### config.mk
export PLATFORM = ihp-sg13g2
export DESIGN_NAME = wc_pad_bridge
export DESIGN_NICKNAME = d
export VERILOG_FILES = /design/src/rtl/wc_io_pkg.sv /design/src/rtl/wc_sync_fifo.sv /design/src/rtl/wc_pad_bridge.sv
export SDC_FILE = /design/constraint.sdc
export NUM_CORES = 1
export LEC_CHECK = 0
export ABC_AREA = 1
export BUFFER_PORTS_ARGS = -buffer_cell sg13g2_buf_2
export CAP_MARGIN = 30
export CORE_ASPECT_RATIO = 1.4
export CORE_UTILIZATION = 41
export CTS_CLUSTER_SIZE = 4
export DETAILED_ROUTE_END_ITERATION = 10
export GPL_TIMING_DRIVEN = 0
export HOLD_SLACK_MARGIN = 0.06
export PLACE_DENSITY = 0.61
export SLEW_MARGIN = 5
export SYNTH_ARGS = -nofsm -noshare
export SYNTH_HDL_FRONTEND = slang
export SYNTH_SLANG_ARGS = --single-unit
### constraint.sdc
create_clock -name clk -period 0.93 [get_ports clk]
set_input_delay 0.0465 -clock clk [delete_from_list [all_inputs] [get_ports clk]]
set_output_delay 0.0465 -clock clk [all_outputs]
set_load 0.02 [all_outputs]
### src/rtl/wc_io_pkg.sv
`default_nettype none
// ============================================================================
//  Module   : wc_io_pkg
//  Purpose  : Shared helpers for the WC pad bridge: beat ratio between the
//             core word and the pad bus, counter-width helper and the
//             serialiser state encoding.
//  Ports    : none (package)
//  Revision : 1.0  initial release
// ============================================================================
package wc_io_pkg;

   // Smallest legal number of pin beats per core word.
   localparam int MIN_RATIO = 2;

   typedef enum logic [0:0] {
      IDLE = 1'b0,
      SEND = 1'b1
   } ser_state_t;

   // Number of pin beats that make up one core word.
   function automatic int beat_ratio(input int core_w, input int pin_w);
      return core_w / pin_w;
   endfunction

   // Bits needed to index n items; never narrower than one bit.
   function automatic int cnt_width(input int n);
      return (n <= 2) ? 1 : $clog2(n);
   endfunction

endpackage
`default_nettype wire

### src/rtl/wc_sync_fifo.sv
`default_nettype none
// ============================================================================
//  Module   : wc_sync_fifo
//  Purpose  : Single-clock word FIFO with registered full/empty flags and
//             show-ahead read data (pop_data is valid whenever !empty).
//  Ports    : clk, rst        - clock, synchronous active-high reset
//             push, push_data - write request / data (ignored when full)
//             pop             - read request (ignored when empty)
//             pop_data        - word at the head of the FIFO
//             full, empty     - registered occupancy flags
//  Revision : 1.0  initial release
// ============================================================================
module wc_sync_fifo
   import wc_io_pkg::*;
#(
   parameter int WIDTH = 40,
   parameter int DEPTH = 4
) (
   input  logic             clk,
   input  logic             rst,
   input  logic             push,
   input  logic [WIDTH-1:0] push_data,
   input  logic             pop,
   output logic [WIDTH-1:0] pop_data,
   output logic             full,
   output logic             empty
);

   localparam int AW    = cnt_width(DEPTH);
   localparam int CNT_W = AW + 1;

   logic [WIDTH-1:0] mem [DEPTH];
   logic [AW-1:0]    wr_ptr;
   logic [AW-1:0]    rd_ptr;
   logic [CNT_W-1:0] count;
   logic [CNT_W-1:0] count_next;
   logic             do_push;
   logic             do_pop;

   assign do_push  = push && !full;
   assign do_pop   = pop && !empty;
   assign pop_data = mem[rd_ptr];

   always_comb begin
      count_next = count;
      case ({do_push, do_pop})
         2'b10:   count_next = count + CNT_W'(1);
         2'b01:   count_next = count - CNT_W'(1);
         default: count_next = count;
      endcase
   end

   // Storage carries no reset: contents are only observable through the
   // flags, which are reset.
   always_ff @(posedge clk) begin
      if (do_push) begin
         mem[wr_ptr] <= push_data;
      end
   end

   // DEPTH is a power of two, so the pointers wrap on natural overflow.
   always_ff @(posedge clk) begin
      if (rst) begin
         wr_ptr <= '0;
         rd_ptr <= '0;
         count  <= '0;
         full   <= 1'b0;
         empty  <= 1'b1;
      end else begin
         if (do_push) wr_ptr <= wr_ptr + AW'(1);
         if (do_pop)  rd_ptr <= rd_ptr + AW'(1);
         count <= count_next;
         full  <= (count_next == CNT_W'(DEPTH));
         empty <= (count_next == '0);
      end
   end

endmodule
`default_nettype wire

### src/rtl/wc_pad_bridge.sv
`default_nettype none
// ============================================================================
//  Module   : wc_pad_bridge
//  Purpose  : Pad-side bridge for the WC core. Gathers narrow pin beats into
//             core words (LSB beat first) and serialises core result words
//             back onto narrow pins with valid/last framing.
//  Ports    : clk, rst                      - clock, sync active-high reset
//             pin_d, pin_dv                 - input beats from pads
//             core_in, core_in_valid/ready  - assembled word to core
//             core_out, core_out_valid/ready- result words from core
//             pin_z, pin_zv, pin_zlast      - output beats to pads
//             ovf                           - sticky input-overflow flag
//  Revision : 1.0  initial release
// ============================================================================
module wc_pad_bridge
   import wc_io_pkg::*;
#(
   parameter int PIN_W       = 10,
   parameter int CORE_W      = 40,
   parameter int OFIFO_DEPTH = 4
) (
   input  logic              clk,
   input  logic              rst,
   input  logic [PIN_W-1:0]  pin_d,
   input  logic              pin_dv,
   output logic [CORE_W-1:0] core_in,
   output logic              core_in_valid,
   input  logic              core_in_ready,
   input  logic [CORE_W-1:0] core_out,
   input  logic              core_out_valid,
   output logic              core_out_ready,
   output logic [PIN_W-1:0]  pin_z,
   output logic              pin_zv,
   output logic              pin_zlast,
   output logic              ovf
);

   localparam int            R         = beat_ratio(CORE_W, PIN_W);
   localparam int            CW        = cnt_width(R);
   localparam logic [CW-1:0] LAST_BEAT = CW'(R - 1);
   localparam logic [CW-1:0] PRE_LAST  = CW'(R - 2);

   generate
      if ((CORE_W % PIN_W) != 0 || R < MIN_RATIO || OFIFO_DEPTH < 2 ||
          (OFIFO_DEPTH & (OFIFO_DEPTH - 1)) != 0) begin : g_bad_params
         $fatal(1, "wc_pad_bridge: CORE_W must be a multiple of PIN_W (ratio >= 2) and OFIFO_DEPTH a power of two >= 2");
      end
   endgenerate

   // ------------------------------------------------------------------
   // Input assembly
   // ------------------------------------------------------------------
   logic [CORE_W-1:0] asm_q;
   logic [CORE_W-1:0] asm_next;
   logic [CW-1:0]     in_cnt;
   logic              hold_drain;

   // Assembly register with the current beat already merged in, so the
   // completing beat can go straight into the hold register.
   always_comb begin
      asm_next = asm_q;
      asm_next[in_cnt*PIN_W +: PIN_W] = pin_d;
   end

   assign hold_drain = core_in_valid && core_in_ready;

   always_ff @(posedge clk) begin
      if (rst) begin
         asm_q         <= '0;
         in_cnt        <= '0;
         core_in       <= '0;
         core_in_valid <= 1'b0;
         ovf           <= 1'b0;
      end else begin
         if (hold_drain) core_in_valid <= 1'b0;
         if (pin_dv) begin
            asm_q <= asm_next;
            if (in_cnt == LAST_BEAT) begin
               in_cnt <= '0;
               // A hold register draining this cycle frees room for the
               // new word; otherwise the new word is lost.
               if (!core_in_valid || hold_drain) begin
                  core_in       <= asm_next;
                  core_in_valid <= 1'b1;
               end else begin
                  ovf <= 1'b1;
               end
            end else begin
               in_cnt <= in_cnt + CW'(1);
            end
         end
      end
   end

   // ------------------------------------------------------------------
   // Output FIFO
   // ------------------------------------------------------------------
   logic              fifo_full;
   logic              fifo_empty;
   logic              fifo_push;
   logic              fifo_pop;
   logic [CORE_W-1:0] fifo_data;

   // Held low during reset so the core never pushes into a FIFO being cleared.
   assign core_out_ready = !fifo_full && !rst;
   assign fifo_push      = core_out_valid && core_out_ready;

   wc_sync_fifo #(
      .WIDTH (CORE_W),
      .DEPTH (OFIFO_DEPTH)
   ) u_ofifo (
      .clk       (clk),
      .rst       (rst),
      .push      (fifo_push),
      .push_data (core_out),
      .pop       (fifo_pop),
      .pop_data  (fifo_data),
      .full      (fifo_full),
      .empty     (fifo_empty)
   );

   // ------------------------------------------------------------------
   // Serialiser
   // ------------------------------------------------------------------
   ser_state_t        state;
   logic [CORE_W-1:0] shift_q;
   logic [CW-1:0]     out_cnt;   // index of the beat currently on the pins

   // Pop when idle, or at the end of the last beat so the next word's
   // first beat follows without a bubble.
   assign fifo_pop = !fifo_empty &&
                     ((state == IDLE) || (out_cnt == LAST_BEAT));

   always_ff @(posedge clk) begin
      if (rst) begin
         state     <= IDLE;
         shift_q   <= '0;
         out_cnt   <= '0;
         pin_z     <= '0;
         pin_zv    <= 1'b0;
         pin_zlast <= 1'b0;
      end else if (fifo_pop) begin
         state     <= SEND;
         pin_z     <= fifo_data[PIN_W-1:0];
         pin_zv    <= 1'b1;
         pin_zlast <= 1'b0;
         shift_q   <= fifo_data >> PIN_W;
         out_cnt   <= '0;
      end else if (state == SEND) begin
         if (out_cnt == LAST_BEAT) begin
            state     <= IDLE;
            pin_z     <= '0;
            pin_zv    <= 1'b0;
            pin_zlast <= 1'b0;
            out_cnt   <= '0;
         end else begin
            pin_z     <= shift_q[PIN_W-1:0];
            shift_q   <= shift_q >> PIN_W;
            out_cnt   <= out_cnt + CW'(1);
            pin_zlast <= (out_cnt == PRE_LAST);
         end
      end
   end

endmodule
`default_nettype wire

==> results, run 1 <==
- The wire length of the first global-routing pass is 98,900 um.
- The area growth from synthesis to layout is 63.3%.
- Summing the sequential cell areas from Yosys gives 58.4% of the chip area.
- The Metal3 layer wire length in the routed design is 24,800 um.
- The initial antenna violation count is 0.
- The initial utilization of the core area, before any placement, comes to 41.4%.
- The number of hold-slack violations in the final timing report is 0.
- The internal power is 41.7 mW.
- The core region area is 60,800 sq um.
- Row generation in the floorplan step produced 77 rows.
- Buffers inserted during clock tree synthesis total 92.
- The number of instances in the placed design is 2,050.
- The clock net in this run drives a total of 300 sinks.
- The via count of the first global-routing pass is 13,100.
- The fraction of the core area covered by cells at the end of the flow is 67.6%.
- The floorplan step set the die height to 328 um.
- In this run, synthesis produced a sequential element count of 300.
- The cell repeated most along the worst path is sg13g2_buf_16.
- Summed over its instances, the top area cell type makes up 58.4% of the synthesized netlist area.
- After detailed routing, the average wire length per cell comes to 31.3 um.
- The final number of max-transition violations is 0.
- Walking the worst path, the cells encountered are buf_8 -> a21oi_2 -> buf_8 -> buf_16 -> buf_16 -> buf_16 -> nand3_1 -> a221oi_1.
- The leakage power summed over all cells is 1690 nW.
- During tapcell insertion the tool placed 0 well taps.
- TritonCTS built the clock tree.
- The setup slack at placement is -0.744 ns.
- The origin of the worst setup path is state.
- The post-detailed-route via-to-cell ratio is 5.92.
- The post-synthesis cell type count is 25.
- Entering global routing, the biggest net connects 17 pins.
- The number of H-tree levels is 4.
- The post-route non-filler standard cell count is 2,296.
- After clock tree synthesis, the clock-pin slew on the worst setup and hold paths is 0.02 ns.
- The worst flop-to-flop path startpoint is state.
- Data on the critical path is required at its endpoint by 1.09 ns.
- The total power density per cell area is 1300 nW/um^2.
- Summing internal, switching and leakage power gives 53.5 mW.
- The pre-antenna-repair detailed-routing pass consisted of 5 iterations.
- The first routing iteration left 1,135 violations.
- The share of total power dissipated in the clock network is 38.6%.
- The maximum vdd ir drop is 23.7 mV.
- The most common library cell in the layout ignoring fill and taps is sg13g2_tiehi.
- The die is 244 um wide.
- The switching portion of total power is 22.0%.
- After detailed routing, the wire length on Metal2 is 40,300 um.
- The launching element type of the critical path is a flop.
- For the pin with the worst max-slew slack, the measured transition is 0.307 ns.
- Global routing consumed, over all layers together, 11.0% of the routing resources.
- The boundary pin count is 110.
- Derived from the worst setup path, the maximum achievable clock frequency is 816 MHz.
- The power share of the sequential group is 40.3%.
- For this block, the via count after detailed routing is 13,600.
- The remaining global-route overflow is 0.
- The final critical path takes up 132% of the cycle.
- The checks that failed: max-fanout violations, negative setup slack.
- For this run, the number of Yosys warnings is 1.
- At the later pin of the worst-skew pair, clock insertion delay measures 0.32 ns.
- The clock skew after layout is 0.00950 ns.
- Of the total synthesized cell area, the portion taken by XOR and XNOR cells is 0.0577%.
- The number of nets at the end of the flow is 2,345.
- The setup path with the least slack is of type reg2reg.
- The cell type with the largest total area after synthesis is sg13g2_dfrbpq_1.
- For this run, the leading register cell type out of synthesis is sg13g2_dfrbpq_1.
- The routed length on Metal4 is 6640 um.
- The post-layout instance area is 41,100 sq um.
- Averaged over all synthesized cells, the footprint is 16.4 sq um.
- Of the post-synthesis cell area, the part taken by muxes is 0%.
- After technology mapping, the gate count stands at 1,534.
- The area of the mapped netlist is 25,100 sq um.
- The critical path arrival is 1.39 ns.
- Leaving out fill and tap cells, the most frequent cells in the layout are sg13g2_tiehi, sg13g2_dfrbpq_1, sg13g2_o21ai_1.
- Along the worst path, the maximum fanout reaches 6.
- The total half-perimeter wirelength after legalization and detailed placement is 45,900 um.
- The antenna diode count is 0.
- The number of max-fanout violations in the final report is 1.
- The last weighted congestion value of the routability-driven placer is 0.481.
- Setup repair after global routing could not meet its margin everywhere.
- The standard cell area after detailed placement is 29,100 sq um.
- Setup violations remaining at the end of the flow were counted as 255.
- The worst setup slack after layout is -0.295 ns.
- Ranked by total cell area, the synthesized netlist is headed by sg13g2_dfrbpq_1, sg13g2_o21ai_1, sg13g2_nand2_1.
- The min-delay analysis places its worst path in the category in2reg.
- The longest clock path from root to sink contains 3 buffers.
- In this run the tool buffered the top-level ports with 107 buffer cells.
- After detailed routing, the total wire length is 71,800 um.
- The worst max-slew margin expressed relative to the limit is 87.8%.
- The relative contribution of combinational cells to total power is 21.1%.
- The synthesized netlist devotes 19.5% of its cell area to compound gates.
- The number of max-cap violations is 0.
- The start point of the worst min-delay path is rst.
- The cell at the slowest stage of the critical path is sg13g2_nand3_1.
- Across all hold checks on the routed design, the worst slack comes to 0.116 ns.
- The final antenna-violating net count is 0.
- The run finished, with violations left.
- In the final timing run, aggregate negative setup slack is -48.59 ns.
- STA classifies the critical path endpoint as a flop.
- The final critical-path required period is 1.23 ns.
- Summed over all nets, the switching power comes to 11.8 mW.
- The cell sitting at the root of the clock tree is a sg13g2_buf_16.
- The highest cell delay on the worst timing path is 0.20 ns.
- The simple-gate portion of the synthesized area is 14.7%.
- By area, the combinational part of the netlist is dominated by compound AO/OA/AOI/OAI gates.
- For this run, design rule violations remaining after detail routing come to 0.
- The share of final-layout standard cells stronger than drive strength 1 is 30.2%.
- The floorplan step defined a die boundary enclosing 80,100 sq um.
- The highest routing layer actually used is Metal5.
-- routing by layer --
metal | track usage [%] | up-vias
Metal1 | - | 6589
Metal3 | 14.0 | 634
Metal4 | 1.33 | 7
Metal2 | 30.1 | 6372
Metal5 | 0 | -
-- Yosys cell counts, types with 4 or more instances --
library cell	count
sg13g2_buf_4	26
sg13g2_nand2_2	5
sg13g2_o21ai_1	254
sg13g2_nor2_2	4
sg13g2_nor3_1	6
sg13g2_nor2_1	114
sg13g2_nand3_1	55
sg13g2_a221oi_1	13
sg13g2_inv_1	127
sg13g2_a21o_1	36
sg13g2_dfrbpq_1	300
sg13g2_buf_1	52
sg13g2_a21oi_1	182
sg13g2_nand2b_1	55
sg13g2_a22oi_1	27
sg13g2_nand2_1	229
sg13g2_buf_2	40
-- timing repair --
item,CTS,global route
endpoints found under the setup margin,283,290
pin swaps,98,99
endpoints found under the hold margin,161,4
setup buffers,83,56
hold buffers,41,1
resized for setup,538,257
-- worst max-delay path, delay by kind of cell (launching register included) --
kind            cells  cell delay (ns)
flops               1             0.18
simple gates        1             0.20
compound gates      2             0.30
buf+inv             5             0.39
-- cells by family after synthesis --
| kind of cell | Yosys count |
|---|---|
| AND/OR/NAND/NOR | 473 |
| AO/OA/AOI/OAI | 512 |
| buffers and inverters | 247 |
| XOR/XNOR | 1 |
| other | 1 |
| flip-flops | 300 |
-- path summary, 6_finish.rpt --
path / slack (ns) / end / cells past startpoint
setup / recovery: -0.30 / pin_z[9] / 8
hold / removal: 0.12 / pin_zlast / 4
setup reg to reg: -0.30 / pin_z[9] / 8
hold reg to reg: 0.28 / u_ofifo.mem[0][37] / 2
-- registers in the layout, summed over array words and instances, names as in the netlist, named ones only --
name,flops
u_ofifo.mem,160
asm_q,40
core_in,40
shift_q,30
pin_z,10
u_ofifo.count,3
in_cnt,2
out_cnt,2
u_ofifo.rd_ptr,2
u_ofifo.wr_ptr,2
core_in_valid,1
ovf,1
pin_zlast,1
pin_zv,1
state,1
u_ofifo.empty,1
u_ofifo.full,1
-- area by class of cell --
type,count,area [sq um]
flip-flops and latches,300,14700
inverters,129,746
tie cells,300,2180
repair buffers,378,7020
clock buffers,100,4420
fillers,2615,19700
multi-input cells,986,9600
plain buffers,103,2380
-- power groups by stage --
stage	Clock (mW)	Combinational, mW	Sequential, mW
floorplan	0	3.79	21.4
global placement	0	5.63	21.5
detailed placement	0	6.13	21.5
CTS	20.6	9.71	21.5
global route	21.2	12.0	21.7
finish	20.6	11.3	21.6
Power figures use the tool's default switching activity.
==> run 2, diff against run 1 <==
- GPL_TIMING_DRIVEN: 0 -> default
==> run 2 against run 1 <==
Effect of this change:
- the run still ends with max-fanout violations, negative setup slack unresolved
- sequential power about the same
- design area down 5.5%
- die area unchanged
- critical endpoint is now u_ofifo.mem[2][1]
- non-clock buffer count up 2
- sequential cell count unchanged
- critical path depth up 2
- sequential share of layout area up 2.1 points
- register-to-register slack better by 0.07 ns
- critical path type unchanged
- largest cell class unchanged
- worst setup slack better by 0.072 ns
- clock skew down 0.0036 ns
- clock power about the same
==> results, run 2 (synthesis gave the netlist of run 1 again) <==
- The final number of max-transition violations is 0.
- In this run the count of I/O pins placed on the die edge is 110.
- Compared with the post-synthesis result, the final layout area differs by 54.3%.
- The final reports fail on max-fanout violations, negative setup slack.
- The Metal3 layer wire length in the routed design is 20,500 um.
- Summed over all layers, the global routing overflow is 0.
- The most common library cell in the layout ignoring fill and taps is sg13g2_tiehi.
- The number of max-fanout violations in the final report is 1.
- Setup violations remaining at the end of the flow were counted as 265.
- From bottom edge to top edge, the die measures 328 um.
- The clock latency on the worst-skew pair is 0.32 ns.
- The post-route non-filler standard cell count is 2,299.
- At the end of routability-driven placement, the weighted congestion stood at 0.475.
- The worst setup path is of the reg2reg kind.
- The worst setup path is captured at a flop.
- The number of tapcells is 0.
- In this run the tool buffered the top-level ports with 109 buffer cells.
- After layout, the design draws a total of 51.4 mW.
- Cells with a size suffix above 1 make up 21.7% of the layout.
- In the global route stage, overall resource usage came out at 8.88%.
- The clock skew after layout is 0.00587 ns.
- For this run, the top clock speed supported by timing is 867 MHz.
- The highest routing layer actually used is Metal4.
- Setup repair after global routing could not meet its margin everywhere.
- Of all nets on the critical path, the largest fanout is 5.
- The worst-case IR drop observed on VDD is 25.0 mV.
- For this block, the routed nets add up to 54,900 um of wire.
- 0 antenna diodes ended up in the layout.
- The via count of the first global-routing pass is 12,500.
- The number of hold-slack violations in the final timing report was 0.
- In the final routing, the length of wire on Metal2 measures 32,300 um.
- The final layout contains 2,347 nets.
- The slew of the pin with the lowest slew margin is 0.288 ns.
- Ranked by flip-flop count, first place goes to u_ofifo.mem.
- For this configuration, the core starts out at a cell density of 41.4%.
- Dividing the detail-routed via count by the number of cells gives 5.43.
- The final critical-path required period is 1.15 ns.
- The number of flip-flops in the largest register is 160.
- The total power density per cell area is 1320 nW/um^2.
- The detailed-routing iteration count for the pre-antenna-repair pass is 4.
- The flow ran to the end, but the final reports show violations.
- STA classifies the critical path startpoint as a flop.
- The standard cell area after detailed placement is 30,400 sq um.
- The first global-routing pass estimated 83,400 um of wire.
- The type of the most critical hold path is in2reg.
- The fraction of the core area covered by cells at the end of the flow is 63.8%.
- In the final layout, the registers with the most flip-flops are u_ofifo.mem: 160 flops, asm_q: 40 flops, core_in: 40 flops.
- The CTS tree is done.
- The total half-perimeter wirelength after legalization and detailed placement is 39,300 um.
- The count of nets left with antenna violations once routing finished came out at 0.
- The leakage power summed over all cells is 1730 nW.
- For the worst setup path, the data arrival time is 1.34 ns.
- The number of max-cap violations is 0.
- Counting the fill cells in the layout gives 2,953.
- For the worst setup path, the data required time is 1.12 ns.
- Measured against its own limit, the worst slew margin works out to 88.5%.
- The number of H-tree levels is 4.
- The number of placed instances, taps included, is 2,110.
- The number of buffers added by the clock tree synthesis step is 92.
- The core region is 60,800 sq um.
- The cell row count is 77.
- The share of the cycle needed by the critical path after routing is 124%.
- Entering global routing, the biggest net connects 17 pins.
- Clock-pin slew was measured on the worst setup and hold paths at 0.02 ns.
- The width of the die is 244 um.
- The area enclosed by the die boundary is 80,100 sq um.
- The initial antenna violation count is 0.
- The per-cell routed wire length is 23.9 um.
- The number of remaining DRC errors is 0.
- The finished cells cover 38,800 sq um.
- The total via count in the routed design is 12,500.
- The clock drives 300 sinks.
- The first routing iteration left 741 violations.
- Once routing completed, OpenROAD measured the worst setup slack at -0.223 ns.
- The worst flop-to-flop path startpoint is u_ofifo.full.
- The setup slack at placement is -0.377 ns.
- The cell sitting at the root of the clock tree is a sg13g2_buf_16.
- The deepest clock path buffer count is 3.
- Leaving out fill and tap cells, the most frequent cells in the layout are sg13g2_tiehi, sg13g2_dfrbpq_1, sg13g2_o21ai_1.
- The startpoint identified for the worst hold timing path is core_in_ready.
- The origin of the worst setup path is u_ofifo.full.
- The routed length on Metal4 is 2050 um.
[run 2: cell types whose count changed in the layout (fill, tap and decap cells not counted), sizes merged]
cell,delta
buf,+3
[run 2: per-stage QoR]
stage / hold slack [ns] / TNS (ns)
floorplan: 0.198 / -0.243
global placement: 0.275 / -45.35
detailed placement: 0.279 / -45.23
CTS: -0.0227 / -34.14
global route: 0.0436 / -57.34
finish: 0.0648 / -34.11
[run 2: what timing repair did]
action,CTS,global route
endpoints found under the setup margin,262,290
endpoints found under the hold margin,165,5
cloned,0,0
hold buffers,41,1
setup buffers,35,30
gates resized for setup,187,133
pin swaps,41,55
[run 2: cell type report]
type                    instances  area [sq um]  area share (%)
multi-input cells             986          8980            23.1
repair buffers                483          7780            20.1
tie cells                     300          2180            5.61
flip-flops and latches        300         14700            37.9
clock buffers                 101          4430            11.4
inverters                     129           729            1.88
[run 2: final timing paths]
path                       end  slack, ns  cells past startpoint
min              core_in_valid       0.06                      4
max          u_ofifo.mem[2][1]      -0.22                     10
max reg2reg  u_ofifo.mem[2][1]      -0.22                     10
min reg2reg  u_ofifo.mem[1][0]       0.28                      2
[run 2: worst max-delay path, cell delays in order (launching register included)]
cell and delay, ns:
sg13g2_dfrbpq_2 0.19, sg13g2_nor2_2 0.07, sg13g2_nand2_2 0.10, sg13g2_buf_8 0.10, sg13g2_inv_8 0.03, sg13g2_nand3_1 0.13, sg13g2_buf_8 0.14, sg13g2_buf_16 0.09
sg13g2_buf_8 0.07, sg13g2_nand2_1 0.04, sg13g2_o21ai_1 0.05
[run 2: layer usage]
metal	global-route usage, %	up-vias
Metal4	0.432	0
Metal3	12.1	258
Metal5	0	-
Metal2	24.1	5612
Metal1	-	6607
[run 2: power by group]
part / switching (mW) / internal, mW
clock network: 5.38 / 15.1
registers: 0.937 / 20.6
logic: 4.25 / 5.04
==> run 3, diff against run 2 <==
- CORE_MARGIN: default -> 20
- CORE_UTILIZATION: 41 -> 54
- PLACE_DENSITY: 0.61 -> 0.78
- clock period: 0.93 -> 0.9 ns (I/O delays scaled with it)
==> run 3 against run 2 <==
Effect of this change:
- clock skew is 0.0077 ns higher
- sequential cell count stayed put
- the flow still finishes with violations (max-fanout violations, negative setup slack)
- largest power group unchanged
- global-route usage is 6.3 points higher
- via count is 37% higher
==> results, run 3 (synthesis gave the netlist of run 1 again) <==
- The launching element type of the critical path is a flop.
- The floorplan step set the die height to 295 um.
- The final critical-path required period is 1.38 ns.
- The detailed router placed 17,100 vias in this run.
- The clock slew seen by the registers of the worst setup and hold paths is 0.02 ns.
- The multi-input combinational cell area is 9940 sq um.
- The start-to-end type of the worst setup path is reg2reg.
- The data required time at the worst endpoint is 1.19 ns.
- Max-cap violations in this run came to 0.
- The number of nets at the end of the flow is 2,374.
- The total power density per cell area is 1360 nW/um^2.
- Across all setup checks in the final design, the least slack found is -0.483 ns.
- Timing analysis after detailed placement gives a worst setup slack of -0.208 ns.
- Row generation in the floorplan step produced 66 rows.
- Summed over all nets, the half-perimeter wirelength after detailed placement is 39,300 um.
- In the layout the commonest cells are sg13g2_tiehi, sg13g2_dfrbpq_1, sg13g2_o21ai_1.
- The width of the die is 222 um.
- The final number of max-transition violations is 0.
- The last weighted congestion value of the routability-driven placer is 0.484.
- The achievable clock frequency is 723 MHz.
- The largest registers in the layout are u_ofifo.mem: 160 flops, asm_q: 40 flops, core_in: 40 flops.
- The antenna diode count is 0.
- The wire length of the first global-routing pass is 113,000 um.
- The core region area is 45,400 sq um.
- In this run the number of H-tree levels came out at 4.
- The effective utilization at floorplan is 55.4%.
- Setup repair after global routing could not meet its margin everywhere.
- The tightest hold margin is 0.169 ns.
- Global routing used 3.89% of the available Metal4 tracks.
- The number of buffers added by the clock tree synthesis step is 92.
- The remaining global-route overflow is 0.
- Cells fill 91.4% of the core in the end.
- The critical path capture point type is a flop.
- The clock reaches the later pin of the worst-skew pair after 0.41 ns.
- The tree is rooted in a sg13g2_buf_8.
- The post-detailed-route via-to-cell ratio is 7.33.
- The via count of the first global-routing pass is 14,400.
- The layout has 791 filler cells.
- The setup TNS after final layout is -83.40 ns.
- After detailed routing, the number of remaining DRC violations is 0.
- The per-cell routed wire length is 44.0 um.
- The maximum vdd ir drop is 46.2 mV.
- The checks that failed: max-fanout violations, negative setup slack.
- The final antenna-violating net count is 0.
- The largest fanout on the critical path is 4.
- In the global route stage, Metal2 resource usage came out at 41.8%.
- The count of buffers added on input and output ports is 109.
- The sequential cell area is 14,700 sq um.
- The clock drives 300 sinks.
- The clock skew after layout is 0.0135 ns.
- Measured against its own limit, the worst slew margin works out to 86.5%.
- The critical path arrival is 1.67 ns.
- The number of hold-slack violations in the final timing report came to 0.
- The number of max-fanout violations in the final report is 1.
- Leaving out fill and tap cells, the most frequent cell in the layout is sg13g2_tiehi.
- The register ranked first by flip-flop count is u_ofifo.mem.
- The aggregate global-route resource usage is 15.2%.
- The share of final-layout standard cells stronger than drive strength 1 is 33.3%.
- The routed wire length is 103,000 um.
- TritonCTS built the clock tree.
- After the first detailed-routing iteration, the DRC count stood at 2,354.
- The detailed-routing iteration count for the pre-antenna-repair pass is 5.
- The deepest clock path buffer count is 3.
- The Metal3 layer usage reported by global route is 17.8%.
- The pin count of the biggest net entering global routing is 17.
- The area growth from synthesis to layout is 65.0%.
- Summed over all cells, the static leakage comes to 824 nW.
- The area enclosed by the die boundary is 65,700 sq um.
- The initial antenna violation count is 0.
- The register with the most flip-flops in the layout has 160 of them.
- The number of tapcells is 0.
- 110 I/O pins were placed.
- Setup violations remaining at the end of the flow were counted as 301.
- The share of the cycle needed by the critical path after routing is 154%.
- The type of the most critical hold path is in2reg.
- The peak-usage layer in the global routing report is Metal2.
- At the pin with the least slew margin, the transition time is 0.338 ns.
- The flow ran to the end, but the final reports show violations.
-- run 3: cell types whose count changed in the layout (fill, tap and decap cells not counted), sizes merged --
cell / change
dlygate4sd3: +5
buf: +26
-- run 3: power breakdown --
group / total, mW / internal [mW] / switching [mW]
logic: 11.5 / 5.24 / 6.25
clock network: 22.1 / 15.6 / 6.51
registers: 22.9 / 21.3 / 1.53
total: 56.5 / 42.2 / 14.3
-- run 3: what timing repair did --
item | in CTS | in global routing
pin swaps | 76 | 106
hold buffers | 46 | 1
endpoints found under the hold margin | 176 | 4
resized for setup | 362 | 309
setup buffers | 43 | 59
endpoints found under the setup margin | 289 | 295
-- run 3: path summary, 6_finish.rpt --
kind | start | slack [ns] | cells after the start | end
setup reg to reg | u_ofifo.full | -0.48 | 10 | u_ofifo.count[2]
hold / removal | pin_d[5] | 0.17 | 5 | asm_q[35]
setup / recovery | u_ofifo.full | -0.48 | 10 | u_ofifo.count[2]
hold reg to reg | u_ofifo.mem[3][35] | 0.29 | 2 | u_ofifo.mem[3][35]
-- run 3: metal layers --
| layer | up-vias | wire length (um) | share of wire (%) |
|---|---|---|---|
| Metal1 | 6670 | - | - |
| Metal2 | 8150 | 46800 | 46 |
| Metal3 | 2187 | 32600 | 32 |
| Metal4 | 77 | 22900 | 22 |
| Metal5 | - | 270 | 0.26 |
-- run 3: area by class of cell --
| type | count | area share [%] |
|---|---|---|
| tie | 300 | 5.25 |
| timing repair buffer | 510 | 22.9 |
| multi-input combinational | 986 | 23.9 |
| sequential | 300 | 35.4 |
| clock buffer | 105 | 10.7 |
| inverter | 129 | 1.81 |
-- run 3: metrics by stage --
| step | std cells | power [mW] | area [sq um] |
|---|---|---|---|
| 6_report | 2330 | 56.5 | 41500 |
| 3_3_place_gp | 2108 | 28.9 | 30400 |
| 2_1_floorplan | 1833 | 26.1 | 27600 |
| 3_5_place_dp | 2108 | 29.2 | 30400 |
| 5_1_grt | 2330 | 57.3 | 41500 |
| 4_1_cts | 2290 | 52.3 | 38900 |
-- run 3: worst max-delay path, cell delays in order, from the launching register on --
cell	delay, ns
sg13g2_dfrbpq_2	0.18
sg13g2_nor2_2	0.11
sg13g2_nand2_2	0.14
sg13g2_inv_4	0.06
sg13g2_buf_8	0.07
sg13g2_nand3_1	0.14
sg13g2_nand2_2	0.11
sg13g2_nand3_1	0.18
sg13g2_buf_2	0.13
sg13g2_nand3_1	0.07
sg13g2_inv_1	0.06
